===== config.mk =====
export PLATFORM = asap7
export DESIGN_NAME = logic_reduce_unit
export DESIGN_NICKNAME = d
export VERILOG_FILES = /design/src/rtl/logic_reduce_unit.sv
export SDC_FILE = /design/constraint.sdc
export NUM_CORES = 1
export LEC_CHECK = 0
export BUFFER_PORTS_ARGS = -buffer_cell BUFx2_ASAP7_75t_R
export CAP_MARGIN = 10
export CORE_UTILIZATION = 35
export CORNER = TC
export CTS_CLUSTER_DIAMETER = 8
export DETAILED_ROUTE_END_ITERATION = 10
export GPL_ROUTABILITY_DRIVEN = 0
export SYNTH_ARGS = -nofsm -noshare
export SYNTH_HDL_FRONTEND = slang
export SYNTH_SLANG_ARGS = --single-unit

===== constraint.sdc =====
# times in ps, capacitances in fF
create_clock -name clk -period 371 [get_ports clk]
set_input_delay 0 -clock clk [delete_from_list [all_inputs] [get_ports clk]]
set_output_delay 0 -clock clk [all_outputs]
set_load 0.5 [all_outputs]

===== src/rtl/logic_reduce_unit.sv =====
// Streaming bitwise reducer: folds WIDTH-bit beats with AND/OR/XOR/NAND into one
// registered result per packet, with valid/ready handshakes on both sides.
module logic_reduce_unit #(
    parameter int WIDTH     = 32,
    parameter int MAX_BEATS = 16,
    localparam int CW       = $clog2(MAX_BEATS + 1)
) (
    input  logic             clk,
    input  logic             rst_n,
    input  logic             in_valid,
    output logic             in_ready,
    input  logic [WIDTH-1:0] in_data,
    input  logic             in_last,
    input  logic [1:0]       op,
    output logic             out_valid,
    input  logic             out_ready,
    output logic [WIDTH-1:0] out_data,
    output logic [CW-1:0]    out_count,
    output logic             out_zero,
    output logic             out_ovf
);

    // Handshake: a transfer happens on a rising clk edge where valid & ready are both 1;
    // the sender holds data stable while valid is high and ready is low.
    typedef enum logic [1:0] {S_IDLE, S_ACC, S_OUT, S_DRAIN} state_e;

    localparam logic [1:0] OP_NAND = 2'b11;

    state_e             state_q, state_d;
    logic [WIDTH-1:0]   acc_q, acc_d;
    logic [CW-1:0]      cnt_q, cnt_d;
    logic [1:0]         op_q, op_d;
    logic               ovf_q, ovf_d;
    logic               drain_q, drain_d;
    logic               out_valid_q, out_valid_d;
    logic [WIDTH-1:0]   out_data_q, out_data_d;
    logic [CW-1:0]      out_count_q, out_count_d;
    logic               out_zero_q, out_zero_d;
    logic               out_ovf_q, out_ovf_d;

    logic               in_fire;
    logic               out_fire;
    logic [CW-1:0]      cnt_inc;
    logic               at_max;
    logic [WIDTH-1:0]   fold_v;
    logic               load_res;
    logic [WIDTH-1:0]   res_src;
    logic [1:0]         res_op;
    logic [CW-1:0]      res_cnt;
    logic               res_ovf;
    logic [WIDTH-1:0]   res_val;

    // NAND accumulates as AND; the inversion is applied only when the result is emitted.
    function automatic logic [WIDTH-1:0] fold(input logic [WIDTH-1:0] a,
                                              input logic [WIDTH-1:0] b,
                                              input logic [1:0]       o);
        case (o)
            2'b01:   fold = a | b;
            2'b10:   fold = a ^ b;
            default: fold = a & b;
        endcase
    endfunction

    assign in_fire  = in_valid & in_ready;
    assign out_fire = out_valid_q & out_ready;
    assign cnt_inc  = cnt_q + CW'(1);
    assign at_max   = (cnt_inc == CW'(MAX_BEATS));
    assign fold_v   = fold(acc_q, in_data, op_q);

    always_ff @(posedge clk or negedge rst_n) begin
        if (!rst_n) begin
            state_q     <= S_IDLE;
            acc_q       <= '0;
            cnt_q       <= '0;
            op_q        <= 2'b00;
            ovf_q       <= 1'b0;
            drain_q     <= 1'b0;
            out_valid_q <= 1'b0;
            out_data_q  <= '0;
            out_count_q <= '0;
            out_zero_q  <= 1'b0;
            out_ovf_q   <= 1'b0;
        end else begin
            state_q     <= state_d;
            acc_q       <= acc_d;
            cnt_q       <= cnt_d;
            op_q        <= op_d;
            ovf_q       <= ovf_d;
            drain_q     <= drain_d;
            out_valid_q <= out_valid_d;
            out_data_q  <= out_data_d;
            out_count_q <= out_count_d;
            out_zero_q  <= out_zero_d;
            out_ovf_q   <= out_ovf_d;
        end
    end

    always_comb begin
        state_d = state_q;
        case (state_q)
            S_IDLE:  if (in_fire) state_d = in_last ? S_OUT : S_ACC;
            S_ACC:   if (in_fire && (in_last || at_max)) state_d = S_OUT;
            S_OUT:   if (out_fire) state_d = drain_q ? S_DRAIN : S_IDLE;
            S_DRAIN: if (in_fire && in_last) state_d = S_IDLE;
            default: state_d = S_IDLE;
        endcase
    end

    always_comb begin
        acc_d       = acc_q;
        cnt_d       = cnt_q;
        op_d        = op_q;
        ovf_d       = ovf_q;
        drain_d     = drain_q;
        out_valid_d = out_valid_q;
        out_data_d  = out_data_q;
        out_count_d = out_count_q;
        out_zero_d  = out_zero_q;
        out_ovf_d   = out_ovf_q;
        load_res    = 1'b0;
        res_src     = fold_v;
        res_op      = op_q;
        res_cnt     = cnt_inc;
        res_ovf     = 1'b0;
        res_val     = '0;
        case (state_q)
            S_IDLE: begin
                if (in_fire) begin
                    acc_d    = in_data;
                    cnt_d    = CW'(1);
                    op_d     = op;
                    ovf_d    = 1'b0;
                    load_res = in_last;
                    res_src  = in_data;
                    res_op   = op;
                    res_cnt  = CW'(1);
                end
            end
            S_ACC: begin
                if (in_fire) begin
                    acc_d = fold_v;
                    cnt_d = cnt_inc;
                    if (in_last) begin
                        ovf_d    = 1'b0;
                        load_res = 1'b1;
                    end else if (at_max) begin
                        ovf_d    = 1'b1;
                        drain_d  = 1'b1;
                        load_res = 1'b1;
                        res_ovf  = 1'b1;
                    end
                end
            end
            S_OUT: begin
                if (out_fire) out_valid_d = 1'b0;
            end
            S_DRAIN: begin
                if (in_fire && in_last) drain_d = 1'b0;
            end
            default: ;
        endcase
        if (load_res) begin
            res_val     = (res_op == OP_NAND) ? ~res_src : res_src;
            out_valid_d = 1'b1;
            out_data_d  = res_val;
            out_count_d = res_cnt;
            out_zero_d  = (res_val == '0);
            out_ovf_d   = res_ovf;
        end
    end

    // in_ready is forced low while reset is held so no beat is taken during reset.
    always_comb begin
        in_ready  = rst_n && (state_q != S_OUT);
        out_valid = out_valid_q;
        out_data  = out_data_q;
        out_count = out_count_q;
        out_zero  = out_zero_q;
        out_ovf   = out_ovf_q;
    end

endmodule


==> out/results.txt, run 1 <==
Type of the worst setup path: flip-flop to flip-flop. The final wirelength was 2.16 mm; the peak per-stage delay on the critical path was 62 ps. Antenna diode count: 0.

Critical path arrival: 421 ps. The worst setup path is launched from a flip-flop. The distinct cell type count after synthesis is 37.

After routing, the total negative slack on setup checks comes to -0.945 ps. The global-route M4 utilization came out at 2.02%. The endpoint required time on the critical path came out at 420 ps. The final max-slew violation count is 0. The tools report the clock tree root driver cell as BUFx4. Pin placement for this block handled 80 I/O pins.

Largest driver fanout on the critical path: 39. Worst hold-check path type: input pin to async pin. Summing all flip-flop and latch instances after layout gives 31.1 sq um. The run gives 42.0% as the max-slew headroom at the worst pin.

The M3 layer usage reported by global route was 16.6%. The H-tree was split into 3 levels. For the instance area at placement, the log shows 98.9 sq um. In this run the critical register-to-register path is launched from state_q[1]$_DFFE_PN0P_. Post-synthesis area per instance: 0.135 sq um. Final worst setup slack: -0.945 ps. The logs give 6533 for the number of global-route vias before repair and 3.36 mm for the global-route wire length before repair. Initial core utilization: 35.5%. The logs give 19.2% for the global routing M2 resource utilization and 0 for the aggregate global routing overflow. Setup repair after global routing left no endpoint under its margin. The deepest clock path buffer count is 2, and the die width is 17.9 um. TritonCTS built the clock tree. The die area came out at 319 sq um. The family with the most delay on the worst path was simple AND/OR/NAND/NOR gates. The final layout contains 949 nets. Entering global routing, the biggest net connects 70 pins. The checks that failed: hold timing, setup timing. Cells fill 44.2% of the core in the end.

Max-cap violations in this run came to 0. Summing all multi-input logic gate instances after layout gives 48.4 sq um. The number of setup violations in the final report is 1. For this design the ratio of total power to cell area is 18500 nW/um^2. The tools report the first element of the critical path as state_q[1]$_DFFE_PN0P_. The run finished, with violations left. For this run, design rule violations remaining after detail routing come to 0. The finished layout cell area was 109 sq um.

The pre-antenna-repair detailed-routing pass consisted of 4 iterations. The proportion of layout cells with a drive suffix above 1 is 39.0%, and the post-detailed-route wirelength per cell is 2.09 um. The layer flagged by global routing as most heavily used is M2. The clock-pin transition on the worst setup and hold timing paths works out to 28 ps.

The count of synthesis-stage warnings from yosys is 1. The slowest cell on the critical path was DFFASRHQNx1. The worst path uses 100% of the clock period. The number of hold violations in the final report was 2. The share of the yosys chip area belonging to registers came out at 35.3%. The count of buffers added on input and output ports is 79.

The number of nets with antenna violations after detailed routing is 0, and the filler cell count is 1367. The tools report the category of the worst setup path capture point as a flip-flop. The initialized floorplan defines 58 standard-cell rows. The mapped netlist covers 88.0 sq um. For the worst voltage drop across the vdd grid, the log shows 5080 uV.

The critical path goes through AND4x2 -> BUFx10 -> OA21x2 -> OA222x2 -> XNOR2x2 -> AND4x1 -> AND5x1 -> AO31x2. Derived from the worst setup path, the maximum achievable clock frequency is 2.69 GHz. Buffers inserted during clock tree synthesis total 9. The minimum hold slack is -4.59 ps. The number of vias per cell after detailed routing was 7.13; the total number of vias was 7356. The wire-length estimate of the detail-placed layout is 1.42 mm. After synthesis the netlist holds a flip-flop and latch count of 82. The number of buffer and inverter instances along the worst setup path is 1.

For the pin with the worst max-slew slack, the measured transition is 186 ps. The clock arrives with 4.90 ps of skew. For the cell count after synthesis, the log shows 651. For this design the static power due to leakage is 75.0 nW. CTS saw 82 sinks. The die outline height came out at 17.9 um. Subtracting the final worst setup slack from the clock period gives 372 ps.

The clock reaches the later pin of the worst-skew pair after 67 ps. Global routing used 8.09% of the available tracks. The floorplan step defined a core boundary enclosing 248 sq um.

The first routing iteration left 237 violations. The layout overhead on the synthesized area is 24.3%.
-- state kept, by name, summed over array words and instances, names as in the netlist --
signal / flops
out_ovf: 1
drain_q: 1
acc_q: 32
op_q: 2
state_q: 2
out_data: 32
cnt_q: 5
out_zero: 1
out_count: 5
out_valid: 1
-- layout by cell type, fill, tap and decap left out, types with 32 or more instances in the layout --
cell type,synthesis,layout
TIEHIx1,1,82
AO21x1,76,76
NOR2x1,66,66
OAI21x1,36,36
BUFx2,34,192
AO221x1,32,32
INVx1,84,84
AO32x1,34,34
NAND2x1,35,35
OA21x2,37,37
DFFASRHQNx1,82,82
-- repair_timing --
action,CTS,global route
endpoints found under the setup margin,0,5
endpoints found under the hold margin,121,0
gates resized for setup,0,1
hold buffers,114,0
setup buffers,0,3
-- where the power goes --
part / internal (mW) / switching [mW]
registers: 0.430 / 0.0812
clock network: 0.0833 / 0.100
logic: 0.672 / 0.654
-- per-layer routing --
metal,wire [um],vias to the layer above
M7,0,-
M6,0,0
M5,45,0
M4,185,53
M3,1070,431
M2,859,4090
M1,-,2782
-- synth_stat cells, drive strengths merged --
cell       instances  share of area (%)
XOR2               2               0.36
AND4               9                1.1
AO32              34                4.5
OR4                2               0.23
AO21              76                7.6
TIEHI              1              0.050
OA21              37                4.3
NAND2             36                3.6
DFFASRHQN         82                 35
NOR2              66                6.6
OA211              4               0.53
AND3               6               0.61
AND2               6               0.60
BUF               55                5.4
OA222             31                6.2
AND5               3               0.60
OR2                3               0.30
OAI21             36                4.8
AO221             32                5.3
XNOR2             33                6.1
AOI22              1               0.17
AO22               1               0.15
AOI21              2               0.27
OAI22              2               0.33
AO31               1               0.27
OR3                5               0.55
INV               84                4.2
NAND3              1               0.18
-- worst min-delay path, stage by stage --
cell	delay [ps]
BUFx2	13
BUFx2	15
BUFx3	17
BUFx2	20
BUFx6f	33
-- cells by family (layout without fill, tap and decap cells) --
family | after synthesis | count (layout) | synth area share, %
XOR/XNOR | 35 | 35 | 6.43
buffers and inverters | 139 | 322 | 9.58
other | 1 | 82 | 0.0497
AO/OA/AOI/OAI | 257 | 257 | 34.3
flip-flops | 82 | 82 | 35.3
AND/OR/NAND/NOR | 137 | 137 | 14.3
-- worst paths after layout --
kind                                                  to  slack [ps]  depth (start not counted)
worst max-delay path                out_zero$_DFFE_PN0P_        -0.9                          8
worst min register to register     out_valid$_DFFE_PN0P_          63                          1
worst max register to register      out_zero$_DFFE_PN0P_        -0.9                          8
max in group asynchronous       out_data[22]$_DFFE_PN0P_         306                          5
min in group clk                    acc_q[2]$_DFFE_PN0P_           5                          4
worst min-delay path                 drain_q$_DFFE_PN0P_          -5                          5
-- final cells by class --
cell class	instances	area share (%)
clock inverter	4	0.333
tap	116	3.09
timing repair buffer	222	15.8
multi-input combinational	429	44.3
inverter	84	3.36
clock buffer	12	1.40
sequential	82	28.4
tie	82	3.28
-- through the flow --
| stage | power, mW | instances | setup WS (ps) |
|---|---|---|---|
| floorplan | 1.56 | 732 | 15.4 |
| global placement | 1.76 | 898 | 14.5 |
| detailed placement | 1.77 | 898 | 12.6 |
| CTS | 2.02 | 1028 | 7.33 |
| global route | 2.10 | 1031 | 0.174 |
| finish | 2.02 | 1031 | -0.945 |
No activity file was read; power rests on OpenSTA's default activity.
==> run 2, diff against run 1 <==
Settings changed: RECOVER_POWER set to 50.
==> run 2 against run 1 <==
  * The flow still finishes with violations (hold timing, setup timing)
  * Cell count unchanged
  * Wire length unchanged
  * Maximum frequency about the same
  * Largest power group unchanged
  * Register-to-register slack barely moved
  * Die area unchanged
==> out/results.txt, run 2 (same netlist as run 1, synthesis figures left out) <==
The logs give 70 for the maximum number of pins on one net before global-route repair and 8.09% for the global-route usage over all layers. For the worst setup path, the data required time is 420 ps. The worst hold-check path type was input pin to async pin.

The number of antenna diodes in the final layout is 0. For the minimum hold slack, the log shows -2.07 ps. Buffers placed on the I/O ports in this run total 79. The tree is rooted in a BUFx4. The tools report the number of buffers inserted during clock tree synthesis as 9. In this run the standard cell core region covers 248 sq um. The initial core utilization is 35.5%. For this run, the top clock speed supported by timing is 2.69 GHz. The total half-perimeter wirelength after legalization and detailed placement is 1.42 mm, and the cell internal power dissipation is 1.19 mW. The library cell used most frequently in the layout, excluding fill and tap cells, is BUFx2. For the final max-slew violation count, the log shows 0.

The signal on the critical path passes through AND4x2 -> BUFx10 -> OA21x2 -> OA222x2 -> XNOR2x2 -> AND4x1 -> AND5x1 -> AO31x2. In this run the static leakage power is 74.9 nW. Compared with the post-synthesis result, the final layout area differs by 24.3%. For the worst setup slack after placement, the log shows 12.6 ps. Once placement completed, the tool counted placed cells totaling 898.

STA classifies the critical path endpoint as a flip-flop. The largest driver fanout on the critical path came out at 39. The tools report the overall power consumption as 2.02 mW. The kind of start point of the critical path was a flip-flop.

The longest clock path from root to sink contains 2 buffers. After detailed routing, the number of remaining DRC violations is 0. After detailed routing, the average wire length per cell comes to 2.09 um.

Of the total power, registers draw 25.3%. The run finished, with violations left. The checks that failed: hold timing, setup timing.

The routed layout has 7356 vias. The worst register-to-register path begins at state_q[1]$_DFFE_PN0P_. The sink count of the clock tree is 82, and the number of design-rule violations left by the first detailed-router iteration is 237. After clock tree synthesis, the clock-pin slew on the worst setup and hold paths is 28 ps.

The library cells used most frequently in the layout, excluding fill and tap cells, are BUFx2, INVx1, DFFASRHQNx1, TIEHIx1, AO21x1. The worst setup path is of the flip-flop to flip-flop kind. TritonCTS built the clock tree. Per report_power, the clock group accounts for 9.1% of the total. The tools report the total net switching power as 0.835 mW. The proportion of layout cells with a drive suffix above 1 came out at 39.0%. Die outline height: 17.9 um.

On the critical path, the stage with the largest delay is an instance of DFFASRHQNx1. The worst path uses 100% of the clock period. After global routing the overflow that remains totals 0. The net switching share of the total power works out to 41.3%. The first global-routing pass estimated 3.36 mm of wire. The logs give 0 for the number of nets with antenna violations after detailed routing and 42.0% for the max-slew headroom at the worst pin. The number of vias per cell after detailed routing was 7.13. The final worst setup slack came out at -0.943 ps.

For this run, the slowest stage of the critical path takes 62 ps. For the worst clock skew on the final layout, the log shows 4.90 ps. The logs give 421 ps for the critical path arrival and 1 for the number of setup violations in the final report. The die is 17.9 um wide. The floorplan row count was 58; the final-stage net count was 949. The final critical delay including setup and external delays came out at 372 ps. The number of hold violations in the final report was 2; the final wirelength was 2.16 mm. In this run the number of H-tree levels came out at 3.

Setup repair after global routing left no endpoint under its margin. The transition time at the pin with the least slew margin is 186 ps. Combinational logic is responsible for 65.6% of the overall power.

The first element of the critical path is state_q[1]$_DFFE_PN0P_. The count of cells in the finished layout, fillers not included, comes to 1031. The pre-antenna-repair detailed-routing pass consisted of 4 iterations. For the max-cap check violation count, the log shows 0. Across the VDD grid, the largest voltage drop is 5080 uV.

The clock reaches the later pin of the worst-skew pair after 67 ps. The floorplan step defined a die boundary enclosing 319 sq um. For this design the ratio of total power to cell area is 18500 nW/um^2. In this run the count of I/O pins placed on the die edge is 80. The tools report the number of global-route vias before repair as 6533.
[run 2: cell count changes in the layout (fill, tap and decap cells not counted)]
cell | before | now
BUFx3 | 19 | 17
BUFx2 | 192 | 194
[run 2: metal layers]
layer  vias to the layer above  routed length [um]  track usage, %
M7                           -                   0               0
M6                           0                   0               0
M5                           0                  45            1.62
M4                          53                 185            2.02
M3                         431                1070            16.6
M2                        4090                 859            19.2
M1                        2782                   -               -
[run 2: repair_timing]
| item | 4_1_cts | 5_1_grt |
|---|---|---|
| gates resized for setup | 0 | 1 |
| endpoints found under the hold margin | 121 | 0 |
| setup endpoints to repair | 0 | 5 |
| setup buffers | 0 | 3 |
| hold buffers | 114 | 0 |
[run 2: worst paths after layout]
kind                            slack [ps]  cells after the start                  endpoint
worst max-delay path                  -0.9                      8      out_zero$_DFFE_PN0P_
worst min-delay path                    -2                      5       drain_q$_DFFE_PN0P_
worst max register to register        -0.9                      8      out_zero$_DFFE_PN0P_
worst min register to register          63                      1     out_valid$_DFFE_PN0P_
max in group asynchronous              303                      5  out_data[22]$_DFFE_PN0P_
min in group clk                         5                      4      acc_q[2]$_DFFE_PN0P_
[run 2: critical path, delay by kind of cell, from the launching register on]
family,cells,cell delay (ps)
and+or+nand+nor,3,120
AOI/OAI and AO/OA,3,91
DFF,1,62
buffers and inverters,1,32
xor gates and xnor gates,1,27
[run 2: power groups by stage]
stage	clock network [mW]	logic, mW	registers [mW]
4_1_cts	0.186	1.32	0.511
2_1_floorplan	0	1.05	0.512
3_3_place_gp	0	1.24	0.518
6_report	0.184	1.33	0.512
5_1_grt	0.193	1.39	0.519
3_5_place_dp	0	1.25	0.519
[run 2: per-stage QoR]
stage                     hold WS (ps)  TNS [ps]  area, sq um  util (%)
after CTS                         1.47         0          109      44.0
after global placement            20.9         0         98.9      39.9
after detailed placement          20.8         0         98.9      39.9
after floorplan                  -21.2         0         91.5         -
final                            -2.07    -0.943          109      44.1
after global routing             0.678         0          109      44.1
[run 2: final cells by class]
cell class              instances  area (sq um)
clock buffers                  12          1.53
clock inverters                 4         0.365
fillers                      1369           138
inverters                      84          3.67
multi-input cells             429          48.4
flip-flops and latches         82          31.1
well taps                     116          3.38
tie cells                      82          3.59
repair buffers                222          17.3
